File: config.mk
export PLATFORM = ihp-sg13g2
export DESIGN_NAME = async_fifo_rd_ctrl
export DESIGN_NICKNAME = d
export VERILOG_FILES = /design/src/rtl/async_fifo_rd_ctrl.sv
export SDC_FILE = /design/constraint.sdc
export NUM_CORES = 1
export LEC_CHECK = 0
export BUFFER_PORTS_ARGS = -buffer_cell sg13g2_buf_2
export CAP_MARGIN = 20
export CORE_MARGIN = 30
export CORE_UTILIZATION = 25
export CTS_CLUSTER_SIZE = 4
export DETAILED_ROUTE_END_ITERATION = 16
export PLACE_DENSITY_LB_ADDON = 0.3
export RECOVER_POWER = 25
export SLEW_MARGIN = 20
export SYNTH_ARGS = -nofsm -noshare
export SYNTH_HDL_FRONTEND = slang
export SYNTH_SLANG_ARGS = --single-unit
File: constraint.sdc
create_clock -name r_clk -period 3.72 [get_ports r_clk]
set_clock_uncertainty 0.1 [all_clocks]
set_input_delay 0.744 -clock r_clk [delete_from_list [all_inputs] [get_ports r_clk]]
set_output_delay 0.744 -clock r_clk [all_outputs]
set_load 0.01 [all_outputs]
File: src/rtl/async_fifo_rd_ctrl.sv
// Read-side controller of the dual-clock FIFO: read pointers, RAM read port,
// fill/empty status and a first-word-fall-through output stream.
module async_fifo_rd_ctrl #(
    parameter int FIFO_DEPTH_BIT  = 5,
    parameter int DATA_WIDTH      = 8,
    parameter int ALMOST_EMPTY_TH = 2
) (
    input  logic                      r_clk,
    input  logic                      r_rst,
    input  logic [FIFO_DEPTH_BIT:0]   write_addr_gray_sync,
    output logic [FIFO_DEPTH_BIT:0]   read_addr_gray,
    output logic                      mem_rd_en,
    output logic [FIFO_DEPTH_BIT-1:0] mem_rd_addr,
    input  logic [DATA_WIDTH-1:0]     mem_rd_data,
    output logic [DATA_WIDTH-1:0]     dout,
    output logic                      dout_valid,
    input  logic                      dout_ready,
    output logic                      empty,
    output logic                      almost_empty,
    output logic [FIFO_DEPTH_BIT:0]   rd_count,
    output logic                      ptr_err
);

    localparam int PW = FIFO_DEPTH_BIT + 1;
    localparam logic [PW-1:0] DEPTH = {1'b1, {FIFO_DEPTH_BIT{1'b0}}};
    localparam logic [PW-1:0] AE_TH = PW'(ALMOST_EMPTY_TH);

    logic [PW-1:0] rbin;
    logic [PW-1:0] rbin_next;
    logic [PW-1:0] wbin;
    logic [PW-1:0] fill;
    logic [PW-1:0] rd_count_next;
    logic          fetch;

    // Gray-to-binary: each binary bit is the XOR of all Gray bits at or above it.
    always_comb begin
        wbin = '0;
        for (int unsigned i = 0; i < PW; i++) begin
            wbin[i] = ^(write_addr_gray_sync >> i);
        end
    end

    always_comb begin
        fill          = wbin - rbin;
        fetch         = (fill != '0) && (!dout_valid || dout_ready);
        rbin_next     = fetch ? rbin + 1'b1 : rbin;
        rd_count_next = wbin - rbin_next;
    end

    assign mem_rd_en   = fetch && !r_rst;
    assign mem_rd_addr = rbin[FIFO_DEPTH_BIT-1:0];
    assign dout        = mem_rd_data;

    always_ff @(posedge r_clk or posedge r_rst) begin
        if (r_rst) begin
            rbin           <= '0;
            read_addr_gray <= '0;
            dout_valid     <= 1'b0;
            rd_count       <= '0;
            empty          <= 1'b1;
            almost_empty   <= 1'b1;
            ptr_err        <= 1'b0;
        end else begin
            rbin           <= rbin_next;
            read_addr_gray <= rbin_next ^ (rbin_next >> 1);
            if (fetch) begin
                dout_valid <= 1'b1;
            end else if (dout_ready) begin
                dout_valid <= 1'b0;
            end
            rd_count       <= rd_count_next;
            empty          <= (rd_count_next == '0);
            almost_empty   <= (rd_count_next <= AE_TH);
            // A full FIFO (fill == DEPTH) is legal; anything beyond is corruption.
            if (fill > DEPTH) begin
                ptr_err <= 1'b1;
            end
        end
    end

endmodule
* Word level (Yosys, flattened, before mapping)
Index checks and enable logic that the tools add are counted.
** Word-level totals
- Flip-flop bits (word level) :: 22
- Latch bits :: 0
- Bits in writable memories :: 0
- ROM bits :: 0
- Bits of input ports :: 17
- Output and inout port bits :: 30
- Word-level logic and storage cells :: 30
- Memories :: 0
** Operators by class
- Add/sub/neg operators :: 3
- Multiply operators :: 0
- Divide/modulo/power cells :: 0
- Magnitude comparators :: 2
- Equality and inequality tests :: 0
- Shift operators :: 0
- Multiplexer cells :: 3
- Bitwise operators :: 1
- Reductions and logical operators :: 14
** Operators with widths (count)
- parity 6 bit :: 6
- subtractor 6 bit :: 2
- adder 6 x 1 -> 6 bit (second input constant) :: 1
- > comparator 6 bit (second input constant) :: 1
- <= comparator 6 x 2 -> 1 bit (second input constant) :: 1
- logical NOT 6 bit :: 1
- two-way mux 6 bit :: 1
- nonzero test 6 bit :: 1
- XOR 6 x 5 -> 6 bit :: 1
- logical AND 1 bit :: 2
- logical NOT 1 bit :: 2
- two-way mux 1 bit :: 2
- nonzero test 2 bit :: 1
- logical OR 1 bit :: 1

* Depth between registers and ports, before layout
Gate-level depths: netlist of run 1.
- Depth in word-level cells :: 7
- Mapped depth :: 17
- Depth with buffers taken out :: 14

* Worst setup path after synthesis of run 1
OpenSTA, ideal clock, no wires.
- Kind :: in2reg
- From :: input write_addr_gray_sync[5]
- To :: register almost_empty
- Library setup time :: 0.132 ns
- Arrival :: 3.004 ns
- Required time :: 3.488 ns
- Path slack :: 0.484 ns
- Cell stages on the path :: 17
- Buffers on the path :: 4
- Cells stage by stage :: buf_8 -> xnor2_1 -> xnor2_1 -> a221oi_1 -> buf_4 -> a22oi_1 -> nor4_2 -> or3_1 -> buf_8 -> o21ai_1 -> buf_4 -> a221oi_1 -> a22oi_1 -> a221oi_1 -> and4_1 -> or4_1 -> nand4_1
** Between the ends
- Cells in the longest elaborated chain, start to end :: 7
** Ends and longest elaborated chain
- start: declaration :: line 10 : input logic [FIFO_DEPTH_BIT:0] write_addr_gray_sync,
- parity 6 bit :: line 39 : wbin[i] = ^(write_addr_gray_sync >> i);
- subtractor 6 bit :: line 44 : fill = wbin - rbin;
- nonzero test 6 bit :: line 45 : fetch = (fill != '0) && (!dout_valid || dout_ready);
- logical AND 1 bit :: line 45
- two-way mux 6 bit :: line 46 : rbin_next = fetch ? rbin + 1'b1 : rbin;
- subtractor 6 bit (*) :: line 47 : rd_count_next = wbin - rbin_next;
- <= comparator 6 x 2 -> 1 bit (*) :: line 73 : almost_empty <= (rd_count_next <= AE_TH);
- end signal: assignment :: line 73
- end: declaration :: line 19 : output logic almost_empty,
Every way passes the cells marked *; elsewhere a longest branch is shown, timed or not.
A chain may end at the register's enable or synchronous reset.

* Final worst setup path of run 1
- From :: input write_addr_gray_sync[3]
- To :: output mem_rd_en
** Between the ends
- Cells in the longest elaborated chain, start to end :: 5
** Ends and longest elaborated chain
- parity 6 bit :: line 39
- subtractor 6 bit (*) :: line 44
- nonzero test 6 bit (*) :: line 45
- logical AND 1 bit (*) :: line 45
- logical AND 1 bit (*) :: line 50 : assign mem_rd_en = fetch && !r_rst;
- end: declaration :: line 12 : output logic mem_rd_en,
Marks and branches as above.

==> results.txt, run 1 <==
max-fanout violation count = 0
Tap Cells = 0
initial antenna violation count = 0
RSZ-0062 raised after global routing = no
top cells by area, synth = dfrbpq_1, xnor2_1, nand2_1
CP Launch Type = primary input
critical path data required time = 2880 ps
later-pin clock latency in the skew report = 190 ps
worst path arrival time = 2500 ps
Switch Pwr = 0.482 mW
Pwr Total = 1.23 mW
# DRC = 0
core box area = 0.0131 mm^2
most frequent cells in the layout = buf_1, xnor2_1, buf_2
crit end category = output pin
Post-DRT Antenna Nets = 0
Post-Place Worst Slack = 233 ps
DRT Wirelength = 7.38 mm
combinational power share = 53.2%
area leader, netlist = dfrbpq_1
delay-heaviest family, CP = buffers and inverters
number of buffers created by CTS = 5
Initial Util = 25.7%
Nets = 303
Total GRT Usage = 3.27%
pin count of the biggest net entering global routing = 9
yosys warns = 1
Clock power frac = 8.2%
GRT overflow = 0
Final WS setup = 377 ps
Critical Path Fanout Max = 7
commonest non-fill, non-tap cell in the layout = buf_1
Sw Ratio = 39.1%
pwr dens = 336 mW/mm^2
final core occ = 28.0%
worst-path cell chain = buf_2 -> xnor2_1 -> xnor2_1 -> a221oi_1 -> buf_1 -> and4_1 -> nor4_2 -> or3_1 -> o21ai_1 -> buf_1 -> nor2_1 -> buf_2
routed length per instance = 25.7 um
H-tree Lvls = 2
CTS tree = done
Fin. Hold Viols = 0
row cnt = 30
TNS Setup = 0 ps
register share of total power = 38.5%
post-synth top area share = 30.5%
cts repair resizes = 0
register area share after synthesis = 30.5%
global-route wire length before repair = 11.4 mm
Iter 0 DRT Violations = 88
Worst-path clk slew = 40 ps
routed vias = 1781
max-cap check violation count = 0
fin crit period = 3340 ps
DP HPWL = 6.28 mm
RePlAce Congestion = 0.499
setup violators final = 0
number of distinct library cells after synthesis = 34
Crit-path slowest cell = a221oi_1
#FFs+latches synth = 21
Worst path max stage delay = 230 ps
Peak VDD IR = 3190 uV
clk root buf = buf_4
PortBufs = 30
relative slew slack = 88.7%
first drt pass iteration count = 4
Buf+Inv Stages, Crit Path = 4
Worst Hold Class = reg -> reg
area delta synth->final = 8.81%
outcome = complete, no violations
Die Y = 176 um
fmax = 0.299 GHz
CP Class = in -> out
cell area after synthesis = 0.00338 mm^2
share of layout cells above drive strength 1 = 13.6%
Syn Area/Cell = 13.6 um^2
Worst-Margin Slew = 283 ps
total I/O pin count = 47
die width = 176 um
post-route clock period utilization = 89.9%
# Post-CTS Setup Buffers = 0
Slew Limit Fails = 0
area of the die = 0.0311 mm^2
detail-routed via count per cell = 6.21
cell internal pwr = 0.752 mW
ANT cells = 0
CTS sink count = 21
Leak = 602 nW
count of mapped cells out of synthesis = 249
Hold Buf Count CTS = 0
vias in the first global route = 1800
Net Count, Synth = 266
Clock Path Buffers = 2
R2R Setup Slk = 1050 ps
-- Yosys cell counts --
| library cell | count |
|---|---|
| xnor2_1 | 25 |
| nand4_1 | 5 |
| nand2b_1 | 5 |
| inv_2 | 1 |
| or2_2 | 1 |
| a21o_1 | 3 |
| nor2b_1 | 3 |
| a221oi_1 | 6 |
| nor4_2 | 3 |
| mux2_1 | 5 |
| nor3_1 | 9 |
| or2_1 | 1 |
| nor2_1 | 19 |
| xor2_1 | 2 |
| o21ai_1 | 17 |
| or4_1 | 2 |
| and4_1 | 2 |
| a21oi_1 | 17 |
| nand3_1 | 14 |
| nand2_1 | 23 |
| or3_1 | 5 |
| a22oi_1 | 5 |
| buf_1 | 16 |
| nand3b_1 | 1 |
| inv_1 | 13 |
| nand2_2 | 1 |
| and3_1 | 8 |
| dfrbpq_1 | 21 |
| nor4_1 | 1 |
| buf_4 | 3 |
| buf_8 | 2 |
| and2_1 | 7 |
| a21oi_2 | 2 |
| nor3_2 | 1 |
-- worst paths after layout --
kind	from	endpoint	depth (start not counted)
worst min-delay path	ptr_err$_DFFE_PP0N_	ptr_err$_DFFE_PP0N_	1
worst max-delay path	write_addr_gray_sync[3]	mem_rd_en	12
worst max register to register	rbin[0]$_DFF_PP0_	almost_empty$_DFF_PP1_	15
worst min register to register	ptr_err$_DFFE_PP0N_	ptr_err$_DFFE_PP0N_	1
max in group asynchronous	r_rst	almost_empty$_DFF_PP1_	3
min in group asynchronous	r_rst	rbin[0]$_DFF_PP0_	2
-- cells by family (layout without fill, tap and decap cells) --
kind of cell / after synthesis / after routing / share of synthesized area [%]
compound gates: 50 / 50 / 15.3
mux: 5 / 5 / 2.69
buf+inv: 35 / 73 / 8.44
xor+xnor: 27 / 27 / 11.6
flops: 21 / 21 / 30.5
simple gates: 111 / 111 / 31.5
-- routing by layer --
layer   global-route usage (%)  routed length, um  vias to the layer above
Metal3                    5.13               3290                       30
Metal4                       0                182                        0
Metal5                       0                  0                        -
Metal1                       -                  -                      951
Metal2                    8.32               3910                      800
-- through the flow --
step	std cells	hold WS (ps)	cell area (um^2)
finish	287	197	3670
global route	287	205	3670
CTS	287	196	3680
detailed placement	279	182	3590
global placement	279	198	3590
floorplan	249	191	3380
-- layout make-up --
cell class	instances	area (um^2)
Timing Repair Buffer	51	415
Clock inverter	3	16.3
Inverter	14	78.0
Fill cell	911	9440
Multi-Input combinational cell	193	2060
Sequential cell	21	1030
Clock buffer	5	72.6
-- flip-flops by register name, summed over array words and instances, names as in the netlist --
name / flops
almost_empty: 1
empty: 1
rbin: 6
dout_valid: 1
rd_count: 6
ptr_err: 1
read_addr_gray: 5
-- power groups by stage --
stage | clock (mW) | sequential [mW] | combinational, mW
floorplan | 0 | 0.484 | 0.464
global placement | 0 | 0.483 | 0.673
detailed placement | 0 | 0.482 | 0.672
CTS | 0.106 | 0.480 | 0.673
global route | 0.114 | 0.486 | 0.740
finish | 0.102 | 0.475 | 0.657
Note: power is estimated with default switching activity, not from simulation.
==> run 2: changes to the inputs <==
==> constraint.sdc (replaced) <==
create_clock -name r_clk -period 3.72 [get_ports r_clk]
set_clock_uncertainty 0.1 [all_clocks]
set_input_delay 0 -clock r_clk [delete_from_list [all_inputs] [get_ports r_clk]]
set_output_delay 0 -clock r_clk [all_outputs]
set_load 0.01 [all_outputs]
==> results.txt, run 2 (synthesized netlist as in run 1, its figures left out) <==
global-route wire length before repair = 12.0 mm
later-pin clock latency in the skew report = 190 ps
H-tree Lvls = 2
RSZ-0062 raised after global routing = no
FILL cells = 893
# Post-CTS Setup Buffers = 0
die width = 176 um
pin count of the biggest net entering global routing = 9
RePlAce Congestion = 0.498
TNS Setup = 0 ps
# DRC = 0
Crit-path slowest cell = dlygate4sd3_1
Nets = 306
core box area = 0.0131 mm^2
most frequent cells in the layout = xnor2_1, buf_2, nand2_1
vias in the first global route = 1777
Buf+Inv Stages, Crit Path = 3
max-cap check violation count = 0
worst-path cell chain = dlygate4sd3_1 -> buf_2 -> xnor2_1 -> xnor2_1 -> a221oi_1 -> buf_1 -> a22oi_1 -> nor4_2 -> or3_1 -> o21ai_1 -> a221oi_1 -> a22oi_1 -> a221oi_1 -> and4_1 -> or4_1 -> nand4_1
Post-DRT Antenna Nets = 0
Leak = 602 nW
routed length per instance = 28.0 um
fmax = 0.303 GHz
Peak VDD IR = 5400 uV
CTS tree = done
Post-DP Area = 0.00355 mm^2
critical path data required time = 3680 ps
Top cell by count, worst path = a221oi_1
Pwr Total = 1.24 mW
CP Class = in -> reg
GRT overflow = 0
design area = 0.00378 mm^2
worst path arrival time = 3260 ps
area delta synth->final = 11.8%
delay-heaviest family, CP = compound AO/OA/AOI/OAI gates
PortBufs = 30
Tap Cells = 0
total I/O pin count = 47
Worst-Margin Slew = 369 ps
commonest non-fill, non-tap cell in the layout = xnor2_1
Worst Hold Class = in -> reg
DP HPWL = 6.16 mm
Critical Path Fanout Max = 8
Placed Instances = 273
biggest regs = rbin (6), rd_count (6), read_addr_gray (5)
initial antenna violation count = 0
max-fanout violation count = 0
CTS sink count = 21
setup violators final = 0
Fin. Hold Viols = 0
relative slew slack = 85.3%
Clock Path Buffers = 2
routed vias = 1784
Initial Util = 25.7%
post-route insts no fill = 290
ANT cells = 0
crit end category = flip-flop
Worst path max stage delay = 360 ps
fin crit period = 3300 ps
outcome = complete, no violations
Worst-path clk slew = 40 ps
row cnt = 30
Iter 0 DRT Violations = 71
clk root buf = buf_4
pwr dens = 329 mW/mm^2
Die Y = 176 um
DRT Wirelength = 8.12 mm
area of the die = 0.0311 mm^2
Total GRT Usage = 3.47%
number of buffers created by CTS = 5
CP Launch Type = primary input
Slew Limit Fails = 0
post-route clock period utilization = 88.7%
detail-routed via count per cell = 6.15
first drt pass iteration count = 4
share of layout cells above drive strength 1 = 13.1%
run 2: changes by cell type in the layout (fill, tap and decap cells not counted), sizes merged:
cell,previous run,this run
dlygate4sd3,0,9
buf,56,50
run 2: metal layers:
metal   vias up  wire length, um  global-route usage [%]
Metal1      950                -                       -
Metal2      816             4280                    8.52
Metal5        -                0                       0
Metal4        0               74                       0
Metal3       18             3770                    5.67
run 2: final timing paths:
check	cells past startpoint	end	from	slack (ps)
worst min register to register	1	ptr_err$_DFFE_PP0N_	ptr_err$_DFFE_PP0N_	190
worst min-delay path	3	dout_valid$_DFFE_PP0P_	dout_ready	20
worst max register to register	14	empty$_DFF_PP1_	rbin[0]$_DFF_PP0_	860
min in group asynchronous	2	rbin[0]$_DFF_PP0_	r_rst	80
max in group asynchronous	3	rbin[3]$_DFF_PP0_	r_rst	3160
worst max-delay path	16	empty$_DFF_PP1_	write_addr_gray_sync[4]	420
run 2: layout make-up:
class	count	area, um^2	area share, %
Multi-Input combinational cell	193	2060	54.6
Timing Repair Buffer	54	517	13.7
Inverter	14	78.0	2.07
Sequential cell	21	1030	27.2
Clock buffer	5	72.6	1.92
Clock inverter	3	16.3	0.432
run 2: timing repair:
action | in CTS | in global routing
resized for setup | 0 | 0
hold buffers | 9 | 0
endpoints found under the hold margin | 9 | 0
run 2: worst register-to-register path: stages (launching register included):
cell	delay [ps]
dfrbpq_1	210
and3_1	120
and2_1	80
a221oi_1	120
buf_1	200
a22oi_1	120
nor4_2	170
or3_1	200
o21ai_1	240
a221oi_1	240
a22oi_1	180
a221oi_1	340
and4_1	230
or4_1	100
nand4_1	80
run 2: metrics by stage:
step,setup WS [ps],hold WS [ps],util (%)
2_1_floorplan,1150,-62.4,-
3_3_place_gp,686,-100,27.1
3_5_place_dp,581,-100,27.1
4_1_cts,434,16.3,28.9
5_1_grt,162,30.9,28.8
6_report,422,24.0,28.8
run 2: where the power goes:
part | internal (mW) | total (mW) | switching (mW)
clock network | 0.0519 | 0.103 | 0.0504
logic | 0.261 | 0.662 | 0.401
registers | 0.439 | 0.475 | 0.0365
total | 0.752 | 1.24 | 0.488
==> run 3: changes to the inputs <==
--- a/config.mk
+++ b/config.mk
@@ -5,12 +5,13 @@
 export SDC_FILE = /design/constraint.sdc
 export NUM_CORES = 1
 export LEC_CHECK = 0
-export BUFFER_PORTS_ARGS = -buffer_cell sg13g2_buf_2
+export ABC_AREA = 1
 export CAP_MARGIN = 20
 export CORE_MARGIN = 30
 export CORE_UTILIZATION = 25
 export CTS_CLUSTER_SIZE = 4
 export DETAILED_ROUTE_END_ITERATION = 16
+export DONT_BUFFER_PORTS = 1
 export PLACE_DENSITY_LB_ADDON = 0.3
 export RECOVER_POWER = 25
 export SLEW_MARGIN = 20
==> results.txt, run 3 <==
Iter 0 DRT Violations = 32
cell area after synthesis = 0.00234 mm^2
fmax = 0.429 GHz
RSZ-0062 raised after global routing = no
DRT Wirelength = 4.85 mm
pin count of the biggest net entering global routing = 9
Clock Path Buffers = 2
first drt pass iteration count = 3
area of the die = 0.0246 mm^2
hold depth = 5
critical path data required time = 3680 ps
DP HPWL = 3.67 mm
routed vias = 964
pwr dens = 387 mW/mm^2
number of buffers created by CTS = 5
# Post-CTS Setup Buffers = 0
Hold Startpoint = write_addr_gray_sync[5]
total I/O pin count = 47
relative slew slack = 89.6%
Slew Limit Fails = 0
Worst Hold Class = in -> reg
Pwr Total = 0.986 mW
Nets = 200
Post-DP Area = 0.00230 mm^2
clk root buf = buf_4
Fin. Hold Viols = 0
Post-Place Worst Slack = 1260 ps
Critical Path Fanout Max = 5
detail-routed via count per cell = 5.24
worst hold endpoint = ptr_err$_DFFE_PP0N_
setup violators final = 0
later-pin clock latency in the skew report = 190 ps
design area = 0.00255 mm^2
max-cap check violation count = 0
TNS Setup = 0 ps
post-route clock period utilization = 62.7%
#FFs+latches synth = 21
H-tree Lvls = 2
yosys warns = 1
area leader, netlist = dfrbpq_1
Die Y = 157 um
Clock power frac = 10.5%
crit end category = flip-flop
GRT overflow = 0
Syn Area/Cell = 13.6 um^2
R2R Setup Slk = 1390 ps
core box area = 0.00912 mm^2
initial antenna violation count = 0
post-synth top area share = 44.0%
biggest regs = rbin (6), rd_count (6), read_addr_gray (5)
Post-synth top flop = dfrbpq_1
Worst-path clk slew = 50 ps
Tap Cells = 0
vias in the first global route = 995
CP Launch Type = flip-flop
die width = 157 um
Switch Pwr = 0.333 mW
outcome = complete, no violations
most frequent cell after synthesis = nand2_1
Peak VDD IR = 1280 uV
ANT cells = 0
PortBufs = 0
register area share after synthesis = 44.0%
CP Class = reg -> reg
count of mapped cells out of synthesis = 172
reg2reg path depth = 22
Leak = 417 nW
worst path arrival time = 2290 ps
Total GRT Usage = 2.77%
Final WS setup = 1390 ps
RePlAce Congestion = 0.480
CTS sink count = 21
routed length per instance = 26.3 um
global-route wire length before repair = 6.97 mm
max-fanout violation count = 0
Critical R2R Capture = empty$_DFF_PP1_
FILL cells = 644
commonest non-fill, non-tap cell in the layout = nand2_1
CTS tree = done
Initial Util = 25.7%
Post-DRT Antenna Nets = 0
area delta synth->final = 8.91%
cell internal pwr = 0.652 mW
top cells by area, synth = dfrbpq_1, nand2_1, nand2_2
Sw Ratio = 33.8%
Reg-to-Reg Start = rbin[1]$_DFF_PP0_
row cnt = 25
most common library cells after synthesis = nand2_1, inv_1, dfrbpq_1
register share of total power = 52.7%
combinational power share = 36.8%
Net Count, Synth = 189
# DRC = 0
Worst-Margin Slew = 261 ps
most frequent cells in the layout = nand2_1, inv_1, dfrbpq_1
number of distinct library cells after synthesis = 18
share of layout cells above drive strength 1 = 14.7%
fin crit period = 2330 ps
-- run 3: cell families (layout without fill, tap and decap cells) --
kind of cell,after synthesis,in the layout,synth area share (%)
and+or+nand+nor,90,90,33.4
buffers and inverters,39,51,9.69
DFF,21,21,44.0
xor gates and xnor gates,17,17,10.5
AOI/OAI and AO/OA,5,5,2.40
-- run 3: worst max-delay path, cell delays in order, from the launching register on --
cell      delay [ps]
dfrbpq_1         270
inv_1            140
nand3_1           90
nand2_1           50
nor2_1            70
nand2_2           60
nand2_2           50
nand2_2           50
nand2_2           50
xor2_1           120
nor2_2            60
nand2_2           70
nand2_2           90
nor2_1            80
nand3_1          170
nand2b_2         190
nand2_2           60
xnor2_1          140
nand2_2           80
nand2_1           40
nand2_1           60
nand2_2           50
nand3_1           70
-- run 3: repair_timing --
| item | in CTS | in global routing |
|---|---|---|
| resized for setup | 0 | 0 |
| endpoints found under the hold margin | 15 | 0 |
| hold buffers | 10 | 0 |
-- run 3: area by class of cell --
| class | instances | area [um^2] | area share [%] |
|---|---|---|---|
| inverters | 31 | 169 | 6.62 |
| multi-input cells | 112 | 1090 | 42.6 |
| clock inverters | 3 | 16.3 | 0.641 |
| flip-flops and latches | 21 | 1030 | 40.4 |
| repair buffers | 12 | 178 | 6.98 |
| clock buffers | 5 | 72.6 | 2.85 |
-- run 3: per-layer routing --
layer / up-vias / global-route usage [%] / wire, um
Metal5: - / 0 / 0
Metal4: 0 / 0.0186 / 23
Metal3: 6 / 4.42 / 2220
Metal2: 404 / 6.92 / 2600
Metal1: 554 / - / -
-- run 3: metrics by stage --
step / hold slack (ps) / utilization, % / instances
after global placement: -100 / 25.2 / 166
after CTS: 26.7 / 28.0 / 184
after floorplan: -62.4 / - / 172
after global routing: 43.9 / 28.0 / 184
after detailed placement: -100 / 25.2 / 166
final: 32.5 / 28.0 / 184
-- run 3: worst max path at each step --
stage                                  from                     end  slack, ps  cells past startpoint
detailed placement  write_addr_gray_sync[4]         empty$_DFF_PP1_       1260                     29
global route              rbin[1]$_DFF_PP0_         empty$_DFF_PP1_       1090                     22
CTS                       rbin[1]$_DFF_PP0_         empty$_DFF_PP1_       1320                     22
global placement    write_addr_gray_sync[4]         empty$_DFF_PP1_       1300                     28
finish                    rbin[1]$_DFF_PP0_         empty$_DFF_PP1_       1390                     22
floorplan           write_addr_gray_sync[4]  almost_empty$_DFF_PP1_       1640                     28
-- run 3: power by group through the flow --
stage          clock network [mW]  logic (mW)  registers (mW)
2_1_floorplan                   0       0.307           0.502
3_3_place_gp                    0       0.358           0.535
3_5_place_dp                    0       0.362           0.535
4_1_cts                     0.108       0.371           0.532
5_1_grt                     0.116       0.414           0.536
6_report                    0.104       0.363           0.519
